### src/rtl/speedpong_pkg.sv
// Shared SpeedPong types and widths: game state encoding, score/speed/coordinate
// widths and the speed ramp helper.
package speedpong_pkg;

    localparam int SCORE_W = 4;
    localparam int SPEED_W = 3;
    localparam int COORD_W = 10;

    typedef enum logic [2:0] {
        IDLE,
        SERVE,
        PLAY,
        POINT,
        OVER
    } game_state_t;

    function automatic logic [SPEED_W-1:0] speed_up(input logic [SPEED_W-1:0] cur,
                                                    input logic [SPEED_W-1:0] max_speed);
        return (cur >= max_speed) ? max_speed : cur + 1'b1;
    endfunction

endpackage

### src/rtl/pong_frame_timer.sv
// Frame-tick counter for the serve countdown and the post-point pause.
// load clears the count and latches the target; done fires on the final tick.
module pong_frame_timer #(
    parameter int CNT_W = 8
) (
    input  logic             clk,
    input  logic             reset,
    input  logic             load,
    input  logic [CNT_W-1:0] load_val,
    input  logic             en,
    input  logic             tick,
    output logic             done
);

    logic [CNT_W-1:0] count;
    logic [CNT_W-1:0] target;
    logic [CNT_W-1:0] count_nx;

    assign count_nx = count + 1'b1;

    // done is combinational so the controller moves on the edge that samples the Nth tick;
    // ticks during the load cycle are dropped.
    assign done = en && tick && !load && (count_nx == target);

    always_ff @(posedge clk) begin
        if (!reset) begin
            count  <= '0;
            target <= '0;
        end else if (load) begin
            count  <= '0;
            target <= load_val;
        end else if (en && tick && !done) begin
            count  <= count_nx;
        end
    end

endmodule

### src/rtl/pong_game_ctrl.sv
// SpeedPong game sequencer: frame-paced FSM gating paddles and ball, keeping score,
// ramping ball speed with rally length and declaring the winner.
module pong_game_ctrl
    import speedpong_pkg::*;
#(
    parameter int SERVE_FRAMES   = 60,
    parameter int POINT_FRAMES   = 90,
    parameter int HITS_PER_LEVEL = 4,
    parameter int MAX_SPEED      = 7,
    parameter int WIN_SCORE      = 7
) (
    input  logic               clk,
    input  logic               reset,
    input  logic               frame_tick,
    input  logic               start,
    input  logic               hit,
    input  logic               miss_l,
    input  logic               miss_r,
    output logic               paddle_en,
    output logic               ball_run,
    output logic               ball_reset,
    output logic               serve_dir,
    output logic [SPEED_W-1:0] speed,
    output logic [SCORE_W-1:0] score_l,
    output logic [SCORE_W-1:0] score_r,
    output logic               game_over,
    output logic               winner,
    output game_state_t        state
);

    localparam int FRAMES_MAX = (SERVE_FRAMES > POINT_FRAMES) ? SERVE_FRAMES : POINT_FRAMES;
    localparam int CNT_W      = $clog2(FRAMES_MAX + 1);
    localparam int HIT_W      = $clog2(HITS_PER_LEVEL + 1);

    localparam logic [CNT_W-1:0]   SERVE_CNT = CNT_W'(SERVE_FRAMES);
    localparam logic [CNT_W-1:0]   POINT_CNT = CNT_W'(POINT_FRAMES);
    localparam logic [HIT_W-1:0]   HIT_LAST  = HIT_W'(HITS_PER_LEVEL - 1);
    localparam logic [SPEED_W-1:0] SPEED_MAX = SPEED_W'(MAX_SPEED);
    localparam logic [SCORE_W-1:0] SCORE_WIN = SCORE_W'(WIN_SCORE);

    logic             start_q;
    logic             start_rise;
    logic [HIT_W-1:0] hit_cnt;
    logic             timer_load;
    logic [CNT_W-1:0] timer_val;
    logic             timer_en;
    logic             timer_done;
    logic [SCORE_W-1:0] score_l_inc;
    logic [SCORE_W-1:0] score_r_inc;

    assign start_rise  = start && !start_q;
    assign timer_en    = (state == SERVE) || (state == POINT);
    assign score_l_inc = score_l + 1'b1;
    assign score_r_inc = score_r + 1'b1;

    pong_frame_timer #(
        .CNT_W (CNT_W)
    ) u_timer (
        .clk      (clk),
        .reset    (reset),
        .load     (timer_load),
        .load_val (timer_val),
        .en       (timer_en),
        .tick     (frame_tick),
        .done     (timer_done)
    );

    always_ff @(posedge clk) begin
        if (!reset) begin
            state      <= IDLE;
            paddle_en  <= 1'b0;
            ball_run   <= 1'b0;
            ball_reset <= 1'b0;
            serve_dir  <= 1'b0;
            speed      <= SPEED_W'(1);
            score_l    <= '0;
            score_r    <= '0;
            game_over  <= 1'b0;
            winner     <= 1'b0;
            hit_cnt    <= '0;
            timer_load <= 1'b0;
            timer_val  <= '0;
            // Loaded high so a button held through reset is not seen as a press.
            start_q    <= 1'b1;
        end else begin
            start_q    <= start;
            ball_reset <= 1'b0;
            timer_load <= 1'b0;
            case (state)
                IDLE, OVER: begin
                    if (start_rise) begin
                        state      <= SERVE;
                        score_l    <= '0;
                        score_r    <= '0;
                        speed      <= SPEED_W'(1);
                        hit_cnt    <= '0;
                        game_over  <= 1'b0;
                        winner     <= 1'b0;
                        paddle_en  <= 1'b1;
                        ball_run   <= 1'b0;
                        ball_reset <= 1'b1;
                        timer_load <= 1'b1;
                        timer_val  <= SERVE_CNT;
                    end
                end
                SERVE: begin
                    if (timer_done) begin
                        state    <= PLAY;
                        ball_run <= 1'b1;
                    end
                end
                PLAY: begin
                    // miss_l outranks miss_r, and any miss outranks a hit.
                    if (miss_l) begin
                        score_r   <= score_r_inc;
                        serve_dir <= 1'b0;
                        paddle_en <= 1'b0;
                        ball_run  <= 1'b0;
                        if (score_r_inc == SCORE_WIN) begin
                            state     <= OVER;
                            game_over <= 1'b1;
                            winner    <= 1'b1;
                        end else begin
                            state      <= POINT;
                            timer_load <= 1'b1;
                            timer_val  <= POINT_CNT;
                        end
                    end else if (miss_r) begin
                        score_l   <= score_l_inc;
                        serve_dir <= 1'b1;
                        paddle_en <= 1'b0;
                        ball_run  <= 1'b0;
                        if (score_l_inc == SCORE_WIN) begin
                            state     <= OVER;
                            game_over <= 1'b1;
                            winner    <= 1'b0;
                        end else begin
                            state      <= POINT;
                            timer_load <= 1'b1;
                            timer_val  <= POINT_CNT;
                        end
                    end else if (hit) begin
                        if (hit_cnt == HIT_LAST) begin
                            hit_cnt <= '0;
                            speed   <= speed_up(speed, SPEED_MAX);
                        end else begin
                            hit_cnt <= hit_cnt + 1'b1;
                        end
                    end
                end
                POINT: begin
                    if (timer_done) begin
                        state      <= SERVE;
                        speed      <= SPEED_W'(1);
                        hit_cnt    <= '0;
                        paddle_en  <= 1'b1;
                        ball_reset <= 1'b1;
                        timer_load <= 1'b1;
                        timer_val  <= SERVE_CNT;
                    end
                end
                default: begin
                    state     <= IDLE;
                    paddle_en <= 1'b0;
                    ball_run  <= 1'b0;
                    game_over <= 1'b0;
                end
            endcase
        end
    end

endmodule

### config.mk
export PLATFORM = ihp-sg13g2
export DESIGN_NAME = pong_game_ctrl
export DESIGN_NICKNAME = d
export VERILOG_FILES = /design/src/rtl/speedpong_pkg.sv /design/src/rtl/pong_frame_timer.sv /design/src/rtl/pong_game_ctrl.sv
export SDC_FILE = /design/constraint.sdc
export NUM_CORES = 1
export LEC_CHECK = 0
export ABC_AREA = 1
export BUFFER_PORTS_ARGS = -buffer_cell sg13g2_buf_2
export CAP_MARGIN = 30
export CORE_UTILIZATION = 57
export DETAILED_ROUTE_END_ITERATION = 7
export GPL_ROUTABILITY_DRIVEN = 0
export PLACE_DENSITY_LB_ADDON = 0.12
export REMOVE_ABC_BUFFERS = 1
export SYNTH_ARGS = -nofsm -noshare
export SYNTH_HDL_FRONTEND = slang
export SYNTH_SLANG_ARGS = --single-unit
export TNS_END_PERCENT = 50
### constraint.sdc
create_clock -name clk -period 1.6 [get_ports clk]
set_input_delay 0 -clock clk [delete_from_list [all_inputs] [get_ports clk]]
set_output_delay 0 -clock clk [all_outputs]
set_load 0.1 [all_outputs]
==> results.sh, run 1 <==
export IMPL_outcome="finished clean"
export IMPL_min_from="reset"
export IMPL_skew_ns=0.00586
export IMPL_dieHeight_um=115
export IMPL_seqCellArea_um2=1860
export IMPL_synthTopCellsByArea="dfrbpq_1, nand2_1, a21oi_1, nor2_1, inv_1"
export IMPL_cap_violations=0
export IMPL_syn2layout_area_growth_pct=21.4
export IMPL_drt_wl_total_um=6260
export IMPL_htree_levels=3
export IMPL_min_period_ns=1.51
export IMPL_worstReg2RegStart="u_timer.count[1]$_SDFFE_PP0P_"
export IMPL_die_w_um=115
export IMPL_slew_viol_final=0
export IMPL_seq_power_share_pct=53.8
export IMPL_hp_class="in -> reg"
export IMPL_switching_share_pct=33.2
export IMPL_drcViolationCount=0
export IMPL_cts_sinks=38
export IMPL_avgSynthCellArea_um2=14.2
export IMPL_drtIter0Drc=112
export IMPL_max_freq_mhz=660
export IMPL_track_usage_pct=6.72
export IMPL_ys_flop_type="dfrbpq_1"
export IMPL_fin_nets=356
export IMPL_initial_core_util_pct=61.1
export IMPL_tightest_slew_ns=0.319
export IMPL_cts_buffers=9
export IMPL_reg2regPathDepth=12
export IMPL_grt_pass1_vias=1874
export IMPL_vias=1849
export IMPL_drive_gt1_share_pct=16.9
export IMPL_crit_arrival_ns=1.60
export IMPL_grt_ovfl_total=0
export IMPL_yosysMostFrequentCell="inv_1"
export IMPL_pwr_density_cell_nw_per_um2=670
export IMPL_yosysTopAreaCell="dfrbpq_1"
export IMPL_crit_path_max_fanout=6
export IMPL_syn_cell_area_um2=3680
export IMPL_clockPowerShare_pct=14.0
export IMPL_dp_hpwl_um=4790
export IMPL_cp_required_ns=1.69
export IMPL_post_route_util_pct=74.2
export IMPL_dpl_cell_area_um2=4200
export IMPL_timing_final_crit_share_pct=94.7
export IMPL_drv_fanout=0
export IMPL_r2r_end="u_timer.count[5]$_SDFFE_PP0P_"
export IMPL_worst_setup_path_type="reg -> reg"
export IMPL_pin_count=27
export IMPL_final_cell_area_um2=4470
export IMPL_vdd_drop_max_mv=5.36
export IMPL_coreArea_um2=6020
export IMPL_avgViaCountPerCell=5.30
export IMPL_clk_latency_ns=0.22
export IMPL_crit_start="u_timer.count[1]$_SDFFE_PP0P_"
export IMPL_yosys_warnings=1
export IMPL_hold_depth=3
export IMPL_hold_viol_final=0
export IMPL_port_buffers=26
export IMPL_syn_inst=260
export IMPL_n_fill_cell=292
export IMPL_cp_start_kind="flop"
export IMPL_multiInputGateArea_um2=1570
export IMPL_worst_r2r_setup_slack_ns=0.09
export IMPL_tritoncts="done"
export IMPL_first_pass_iters=4
export IMPL_slew_limit_headroom_pct=87.3
export IMPL_rows=20
export IMPL_p_leak_nw=117
export IMPL_whs_endpoint="timer_val[4]$_SDFFE_PN0P_"
export IMPL_combPwrFrac_pct=32.3
export IMPL_post_drt_wl_per_cell_um=17.9
export IMPL_power_internal_mw=2.00
export IMPL_final_antenna_net_count=0
export IMPL_grt_pass1_wl_um=10300
export IMPL_cts_buffer_depth=2
export IMPL_p_switching_uw=994
export IMPL_synth_top_cell_area_share_pct=50.6
export IMPL_die_area_um2=13300
export IMPL_grt_max_degree=9
export IMPL_endpoint_kind="flop"
export IMPL_ys_ff_latch=38
export IMPL_ys_top_cells_by_count="inv_1, dfrbpq_1, nand2_1"
export IMPL_antenna_cells=0
export IMPL_synth_yosys_seq_area_share_pct=50.6
export IMPL_clk_pin_slew_ns=0.04
export IMPL_synth_cell_types=27
export IMPL_taps=0
export IMPL_cts_root_buf="buf_4"
export IMPL_grt_antenna_before_repair=0
export IMPL_setup_violations=0
## cells in the final DEF (no fill, tap or decap), drive strengths merged
master,count
buf,51
inv,44
nand2,42
nor2,39
tiehi,38
dfrbpq,38
a21oi,26
o21ai,20
nand3,15
nor3,13
nand4,6
nor2b,4
xnor2,2
nand2b,2
dlygate4sd3,2
and2,1
and3,1
nor4,1
a21o,1
a22oi,1
a221oi,1
xor2,1
## worst max path at each step
| stage | to | cells past startpoint |
|---|---|---|
| floorplan | score_r[3]$_SDFFE_PN0P_ | 9 |
| global placement | u_timer.count[5]$_SDFFE_PP0P_ | 11 |
| detailed placement | u_timer.count[5]$_SDFFE_PP0P_ | 11 |
| CTS | u_timer.count[5]$_SDFFE_PP0P_ | 11 |
| global route | u_timer.count[5]$_SDFFE_PP0P_ | 13 |
| finish | u_timer.count[5]$_SDFFE_PP0P_ | 12 |
## state kept, by name (all words and copies together) (netlist names)
name / flops
speed: 3
u_timer.target: 3
paddle_en: 1
timer_load: 1
serve_dir: 1
start_q: 1
state: 3
ball_run: 1
score_l: 4
game_over: 1
timer_val: 3
u_timer.count: 7
ball_reset: 1
hit_cnt: 3
score_r: 4
winner: 1
## layout make-up
class	count	share of cell area, %
clock buffers	9	2.92
tie cells	38	6.17
flip-flops and latches	38	41.7
multi-input cells	176	35.1
inverters	42	5.16
clock inverters	2	0.244
repair buffers	44	8.73
## through the flow
stage | cells | total power, mW | setup TNS [ns] | setup WS [ns] | hold WS, ns
after floorplan | 294 | 2.35 | -1.11 | -0.156 | 0.0690
after global placement | 326 | 2.54 | 0 | 0.132 | 0.174
after detailed placement | 326 | 2.55 | 0 | 0.107 | 0.178
after CTS | 339 | 2.98 | 0 | 0.0912 | 0.000700
after global routing | 349 | 3.16 | -0.0879 | -0.0529 | 0.00679
final | 349 | 2.99 | 0 | 0.0851 | 0.00101
## critical path: stages (launching register included)
cell,delay [ns]
dfrbpq_2,0.21
nand2_2,0.08
nor3_2,0.17
buf_1,0.11
nand3_1,0.09
a21oi_1,0.11
nor2_2,0.05
nor2_2,0.09
nand2_2,0.08
nand2_2,0.09
buf_2,0.12
o21ai_1,0.07
a21oi_1,0.11
## per-layer routing
| metal | up-vias | GRT usage (%) | wire length [um] |
|---|---|---|---|
| Metal1 | 1013 | - | - |
| Metal2 | 806 | 16.7 | 3170 |
| Metal3 | 25 | 10.8 | 2870 |
| Metal4 | 5 | 0.0700 | 163 |
| Metal5 | - | 0 | 53 |
## power groups by stage
stage                     combinational (mW)  clock (mW)  sequential [mW]
after floorplan                        0.484           0             1.86
after global placement                 0.917           0             1.62
after detailed placement               0.927           0             1.63
after CTS                              0.936       0.434             1.61
after global routing                    1.06       0.470             1.63
final                                  0.966       0.418             1.61
## kinds of logic (layout without fill, tap and decap cells)
kind of cell | after synthesis | count (layout) | share of synthesized area [%]
AND/OR/NAND/NOR | 124 | 124 | 28.7
XOR/XNOR | 3 | 3 | 1.18
flip-flops | 38 | 38 | 50.6
other | 1 | 38 | 0.197
buffers and inverters | 45 | 97 | 6.95
AO/OA/AOI/OAI | 49 | 49 | 12.4
## what timing repair did
| item | 4_1_cts | 5_1_grt |
|---|---|---|
| endpoints found under the hold margin | 2 | 0 |
| setup endpoints to repair | 0 | 11 |
| resized for setup | 0 | 6 |
| hold buffers | 2 | 0 |
| setup buffers | 0 | 10 |
No activity file was read; power rests on OpenSTA's default activity.
==> run 2, diff against run 1 <==
--- a/config.mk
+++ b/config.mk
@@ -11,8 +11,10 @@
 export CORE_UTILIZATION = 57
 export DETAILED_ROUTE_END_ITERATION = 7
 export GPL_ROUTABILITY_DRIVEN = 0
-export PLACE_DENSITY_LB_ADDON = 0.12
+export HOLD_SLACK_MARGIN = 0.05
+export PLACE_DENSITY = 0.89
 export REMOVE_ABC_BUFFERS = 1
+export SLEW_MARGIN = 10
 export SYNTH_ARGS = -nofsm -noshare
 export SYNTH_HDL_FRONTEND = slang
 export SYNTH_SLANG_ARGS = --single-unit
==> results.sh, run 2 (same netlist as run 1, synthesis figures left out) <==
export IMPL_grt_ovfl_total=0
export IMPL_hold_viol_final=0
export IMPL_most_common_layout_cells="inv_1, tiehi, dfrbpq_1"
export IMPL_grt_pass1_wl_um=10400
export IMPL_worstReg2RegStart="u_timer.count[1]$_SDFFE_PP0P_"
export IMPL_placedCellCount=325
export IMPL_cp_start_kind="flop"
export IMPL_multiInputGateArea_um2=1560
export IMPL_post_drt_wl_per_cell_um=19.2
export IMPL_dpl_worst_slack_ns=0.159
export IMPL_grt_max_degree=9
export IMPL_seqCellArea_um2=1860
export IMPL_grt_pass1_vias=1803
export IMPL_min_from="miss_l"
export IMPL_p_leak_nw=118
export IMPL_rows=20
export IMPL_cp_required_ns=1.70
export IMPL_final_common_cell="inv_1"
export IMPL_initial_core_util_pct=61.1
export IMPL_timing_final_crit_share_pct=91.8
export IMPL_drv_fanout=0
export IMPL_cts_buffer_depth=2
export IMPL_cp_cell_sequence="nand2_2, nor3_2, buf_1, nor2_1, a21oi_1, nand2_1, nor2_2, nand2_2, nand2_2, nand3_1, nand2_1, nand2_2, nor2b_2"
export IMPL_vdd_drop_max_mv=6.48
export IMPL_endpoint_kind="flop"
export IMPL_hp_class="in -> reg"
export IMPL_reg2regPathDepth=13
export IMPL_drive_gt1_share_pct=15.7
export IMPL_drcViolationCount=0
export IMPL_min_period_ns=1.47
export IMPL_grt_antenna_before_repair=0
export IMPL_largest_register_ffs=7
export IMPL_pin_count=27
export IMPL_setup_ws_ns=0.131
export IMPL_vias=1879
export IMPL_crit_arrival_ns=1.57
export IMPL_outcome="finished clean"
export IMPL_cap_violations=0
export IMPL_drtIter0Drc=150
export IMPL_largest_register="u_timer.count"
export IMPL_coreArea_um2=6020
export IMPL_crit_path_max_fanout=8
export IMPL_fin_cells=344
export IMPL_cp_num_buf_inv=1
export IMPL_worst_setup_path_type="reg -> reg"
export IMPL_n_fill_cell=305
export IMPL_tritoncts="done"
export IMPL_cts_root_buf="buf_4"
export IMPL_first_pass_iters=4
export IMPL_slew_limit_headroom_pct=87.3
export IMPL_slowest_stage="dfrbpq_2"
export IMPL_cp_common_cell="nand2_2"
export IMPL_fin_nets=351
export IMPL_drt_wl_total_um=6600
export IMPL_cts_sinks=38
export IMPL_clk_pin_slew_ns=0.04
export IMPL_avgViaCountPerCell=5.46
export IMPL_r2r_end="speed[1]$_SDFFE_PN0P_"
export IMPL_cts_buffers=9
export IMPL_slowest_delay_ns=0.21
export IMPL_antenna_cells=0
export IMPL_cp_top_family="simple AND/OR/NAND/NOR gates"
export IMPL_worst_r2r_setup_slack_ns=0.13
export IMPL_taps=0
export IMPL_slew_viol_final=0
export IMPL_hold_depth=4
export IMPL_syn2layout_area_growth_pct=20.3
export IMPL_clk_latency_ns=0.22
export IMPL_final_antenna_net_count=0
export IMPL_tightest_slew_ns=0.318
export IMPL_die_area_um2=13300
export IMPL_pwr_density_cell_nw_per_um2=677
export IMPL_dieHeight_um=115
export IMPL_max_freq_mhz=681
export IMPL_die_w_um=115
export IMPL_port_buffers=26
export IMPL_dp_hpwl_um=5020
export IMPL_setup_violations=0
export IMPL_whs_endpoint="score_l[0]$_SDFFE_PN0P_"
export IMPL_reg_top3="u_timer.count x7, score_l x4, score_r x4"
export IMPL_track_usage_pct=6.97
export IMPL_skew_ns=0.00609
export IMPL_htree_levels=3
[run 2: cell types whose count changed in the layout (fill, tap and decap cells not counted)]
cell	previous run	this run
a21oi_1	25	26
buf_1	13	10
buf_2	29	26
nand2_2	9	8
nand2_1	33	34
a21oi_2	1	0
dlygate4sd3_1	2	3
[run 2: repair_timing]
| action | CTS | global route |
|---|---|---|
| gates resized for setup | 0 | 2 |
| endpoints found under the setup margin | 0 | 11 |
| hold buffers | 3 | 0 |
| setup buffers | 0 | 5 |
| hold endpoints to repair | 7 | 0 |
[run 2: metal layers]
| metal | GRT usage (%) | routed length, um | vias up | part of all wire [%] |
|---|---|---|---|---|
| Metal5 | 0 | 40 | - | 0.61 |
| Metal4 | 0.385 | 383 | 5 | 5.8 |
| Metal3 | 9.93 | 2660 | 64 | 40 |
| Metal2 | 18.8 | 3520 | 807 | 53 |
| Metal1 | - | - | 1003 | - |
[run 2: power breakdown]
group / internal [mW] / total, mW / switching (mW)
Clock: 0.210 / 0.422 / 0.212
Combinational: 0.265 / 0.965 / 0.699
Sequential: 1.52 / 1.61 / 0.0886
[run 2: worst max path at each step]
stage | startpoint | endpoint | depth (start not counted)
final | u_timer.count[1]$_SDFFE_PP0P_ | speed[1]$_SDFFE_PN0P_ | 13
after global routing | u_timer.count[1]$_SDFFE_PP0P_ | speed[1]$_SDFFE_PN0P_ | 12
after CTS | u_timer.count[1]$_SDFFE_PP0P_ | speed[1]$_SDFFE_PN0P_ | 12
after detailed placement | u_timer.count[1]$_SDFFE_PP0P_ | speed[1]$_SDFFE_PN0P_ | 12
after global placement | u_timer.count[1]$_SDFFE_PP0P_ | speed[1]$_SDFFE_PN0P_ | 12
after floorplan | state[1]$_SDFFE_PN0P_ | score_r[3]$_SDFFE_PN0P_ | 9
[run 2: metrics by stage]
step,hold WS (ns),TNS (ns),utilization [%],power (mW),cell area [um2]
final,0.0827,0,73.5,3.00,4430
after global routing,0.0834,-0.0122,73.5,3.15,4430
after CTS,0.0634,0,72.8,2.99,4390
after detailed placement,0.181,0,69.6,2.56,4190
after global placement,0.174,0,69.6,2.53,4190
after floorplan,0.0690,-1.11,-,2.35,3920
[run 2: worst min-delay path: stages]
cell and delay, ns:
buf_2 0.08, nor3_1 0.06, o21ai_1 0.09, nor2_1 0.04
[run 2: layout make-up]
class	instances	share of cell area, %
clock inverter	2	0.246
tie	38	6.23
inverter	42	5.20
timing repair buffer	39	8.07
sequential	38	42.1
clock buffer	9	2.95
multi-input combinational	176	35.2
==> run 3, diff against run 2 <==
--- a/config.mk
+++ b/config.mk
@@ -5,14 +5,13 @@
 export SDC_FILE = /design/constraint.sdc
 export NUM_CORES = 1
 export LEC_CHECK = 0
-export ABC_AREA = 1
 export BUFFER_PORTS_ARGS = -buffer_cell sg13g2_buf_2
 export CAP_MARGIN = 30
-export CORE_UTILIZATION = 57
+export CORE_UTILIZATION = 59
 export DETAILED_ROUTE_END_ITERATION = 7
 export GPL_ROUTABILITY_DRIVEN = 0
 export HOLD_SLACK_MARGIN = 0.05
-export PLACE_DENSITY = 0.89
+export PLACE_DENSITY = 0.9
 export REMOVE_ABC_BUFFERS = 1
 export SLEW_MARGIN = 10
 export SYNTH_ARGS = -nofsm -noshare
==> results.sh, run 3 <==
export IMPL_outcome="finished clean"
export IMPL_die_area_um2=14000
export IMPL_fin_setup_tns_ns=0
export IMPL_largest_register_ffs=7
export IMPL_dpl_worst_slack_ns=0.0239
export IMPL_holdWs_ns=0.113
export IMPL_yosysMostFrequentCell="dfrbpq_1"
export IMPL_endpoint_kind="flop"
export IMPL_dieHeight_um=119
export IMPL_drive_gt1_share_pct=12.6
export IMPL_synthMuxAreaShare_pct=3.09
export IMPL_ys_top_cells_by_count="dfrbpq_1, a21oi_1, nand2_1"
export IMPL_combPwrFrac_pct=32.0
export IMPL_synth_comb_area_leader="simple AND/OR/NAND/NOR gates"
export IMPL_p_leak_nw=124
export IMPL_cts_root_buf="buf_4"
export IMPL_placedCellCount=348
export IMPL_power_mw=2.82
export IMPL_hold_viol_final=0
export IMPL_final_antenna_net_count=0
export IMPL_avgViaCountPerCell=6.06
export IMPL_yosys_warnings=1
export IMPL_final_cell_area_um2=4950
export IMPL_metal2Wirelength_um=4250
export IMPL_seq_power_share_pct=53.0
export IMPL_synth_top_cell_area_share_pct=45.2
export IMPL_power_internal_mw=1.95
export IMPL_cp_required_ns=1.69
export IMPL_vdd_drop_max_mv=15.1
export IMPL_switching_share_pct=31.0
export IMPL_post_drt_wl_per_cell_um=22.0
export IMPL_tightest_slew_ns=0.337
export IMPL_first_pass_iters=4
export IMPL_reg_top3="u_timer.count x7, score_l x4, score_r x4"
export IMPL_fin_nets=371
export IMPL_skew_ns=0.00603
export IMPL_drcViolationCount=0
export IMPL_antenna_cells=0
export IMPL_clockPowerShare_pct=15.0
export IMPL_cp_common_cell="buf_2"
export IMPL_drtIter0Drc=173
export IMPL_grt_ovfl_total=0
export IMPL_die_w_um=119
export IMPL_port_buffers=26
export IMPL_avgSynthCellArea_um2=15.3
export IMPL_post_route_util_pct=75.1
export IMPL_dpl_cell_area_um2=4700
export IMPL_slowest_stage="dfrbpq_1"
export IMPL_syn_cell_area_um2=4120
export IMPL_timing_final_crit_share_pct=97.1
export IMPL_vias=2207
export IMPL_synth_yosys_seq_area_share_pct=45.2
export IMPL_p_switching_uw=873
export IMPL_taps=0
export IMPL_syn_inst=269
export IMPL_cap_violations=0
export IMPL_initial_core_util_pct=62.4
export IMPL_max_freq_mhz=644
export IMPL_drv_fanout=0
export IMPL_slew_limit_headroom_pct=86.6
export IMPL_synthTopCellsByArea="dfrbpq_1, a21oi_1, nand2_1, nor2_1, o21ai_1"
export IMPL_tritoncts="done"
export IMPL_synthSimpleGateAreaFrac_pct=29.7
export IMPL_ys_ff_latch=38
export IMPL_cp_num_buf_inv=3
export IMPL_slowest_delay_ns=0.25
export IMPL_cts_buffer_depth=2
export IMPL_clk_pin_slew_ns=0.04
export IMPL_setup_ws_ns=0.0469
export IMPL_ys_flop_type="dfrbpq_1"
export IMPL_worst_setup_path_type="reg -> reg"
export IMPL_grt_max_degree=9
export IMPL_grt_antenna_before_repair=0
export IMPL_min_period_ns=1.55
export IMPL_cts_sinks=38
export IMPL_coreArea_um2=6590
export IMPL_dp_hpwl_um=6090
export IMPL_yosysTopAreaCell="dfrbpq_1"
export IMPL_cts_buffers=9
export IMPL_crit_arrival_ns=1.64
export IMPL_fin_cells=364
export IMPL_crit_path_max_fanout=8
export IMPL_slew_viol_final=0
export IMPL_wl_metal4_um=418
export IMPL_synth_cell_types=30
export IMPL_grt_pass1_wl_um=13200
export IMPL_drt_wl_total_um=8020
export IMPL_cp_cell_sequence="nand2_1, buf_1, and3_1, o21ai_1, a221oi_1, buf_2, buf_2, or3_1, a21oi_1"
export IMPL_htree_levels=3
export IMPL_syn2layout_area_growth_pct=20.3
export IMPL_cp_top_family="compound AO/OA/AOI/OAI gates"
export IMPL_largest_register="u_timer.count"
export IMPL_track_usage_pct=8.40
export IMPL_pin_count=27
export IMPL_synth_compound_area_share_pct=15.7
export IMPL_hp_class="in -> reg"
export IMPL_wl_metal3_um=3310
export IMPL_setup_violations=0
export IMPL_pwr_density_cell_nw_per_um2=569
export IMPL_clk_latency_ns=0.22
export IMPL_most_common_layout_cells="tiehi, dfrbpq_1, a21oi_1"
export IMPL_grt_pass1_vias=2225
export IMPL_synth_xor_area_share_pct=2.12
export IMPL_cp_start_kind="flop"
export IMPL_final_common_cell="tiehi"
export IMPL_rows=21
-- run 3: cell types whose count changed after synthesis, moves of 7 or more --
cell | previous run | this run
inv_1 | 41 | 11
nand2b_1 | 2 | 14
and2_1 | 1 | 10
nand2_1 | 35 | 26
a21oi_1 | 26 | 34
a221oi_1 | 1 | 9
nand3_1 | 15 | 7
nand3b_1 | 0 | 8
mux2_1 | 0 | 7
nand2_2 | 7 | 0
nor2_1 | 32 | 25
nor2_2 | 7 | 0
-- run 3: what timing repair did --
action | CTS | global route
hold endpoints to repair | 4 | 0
hold buffers | 3 | 0
endpoints found under the setup margin | 0 | 19
resized for setup | 0 | 9
setup buffers | 0 | 2
-- run 3: worst paths after layout --
path | slack (ns) | endpoint | depth (start not counted) | from
setup / recovery | 0.05 | u_timer.count[2]$_SDFFE_PP0P_ | 9 | u_timer.count[3]$_SDFFE_PP0P_
hold / removal | 0.11 | u_timer.count[0]$_SDFFE_PP0P_ | 4 | frame_tick
setup reg to reg | 0.05 | u_timer.count[2]$_SDFFE_PP0P_ | 9 | u_timer.count[3]$_SDFFE_PP0P_
hold reg to reg | 0.29 | game_over$_SDFFE_PN0P_ | 2 | game_over$_SDFFE_PN0P_
-- run 3: power groups by stage --
stage / Clock [mW] / Sequential (mW) / Combinational, mW
after floorplan: 0 / 1.70 / 0.450
after global placement: 0 / 1.50 / 0.842
after detailed placement: 0 / 1.51 / 0.858
after CTS: 0.433 / 1.49 / 0.869
after global routing: 0.473 / 1.50 / 0.984
final: 0.424 / 1.49 / 0.901
-- run 3: kinds of logic after synthesis --
| group | after synthesis |
|---|---|
| and+or+nand+nor | 132 |
| AOI/OAI and AO/OA | 65 |
| DFF | 38 |
| buffers and inverters | 20 |
| muxes | 7 |
| xor gates and xnor gates | 6 |
| other | 1 |
-- run 3: per-layer routing --
layer   vias to the layer above  share of wire (%)  track usage (%)
Metal1                     1140                  -                -
Metal2                     1000                 53             21.9
Metal3                       63                 41             12.8
Metal4                        4                5.2                0
Metal5                        -               0.54                0
-- run 3: cell type report --
cell class	count	area, um2
clock buffer	9	131
clock inverter	2	10.9
fill	313	1640
inverter	11	59.9
multi-input combinational	210	2100
sequential	38	1860
tie	38	276
timing repair buffer	56	508
-- run 3: tightest hold or removal path, cell delays in order --
cell    delay, ns
buf_2        0.06
and2_1       0.12
nor2_1       0.07
nor3_1       0.05
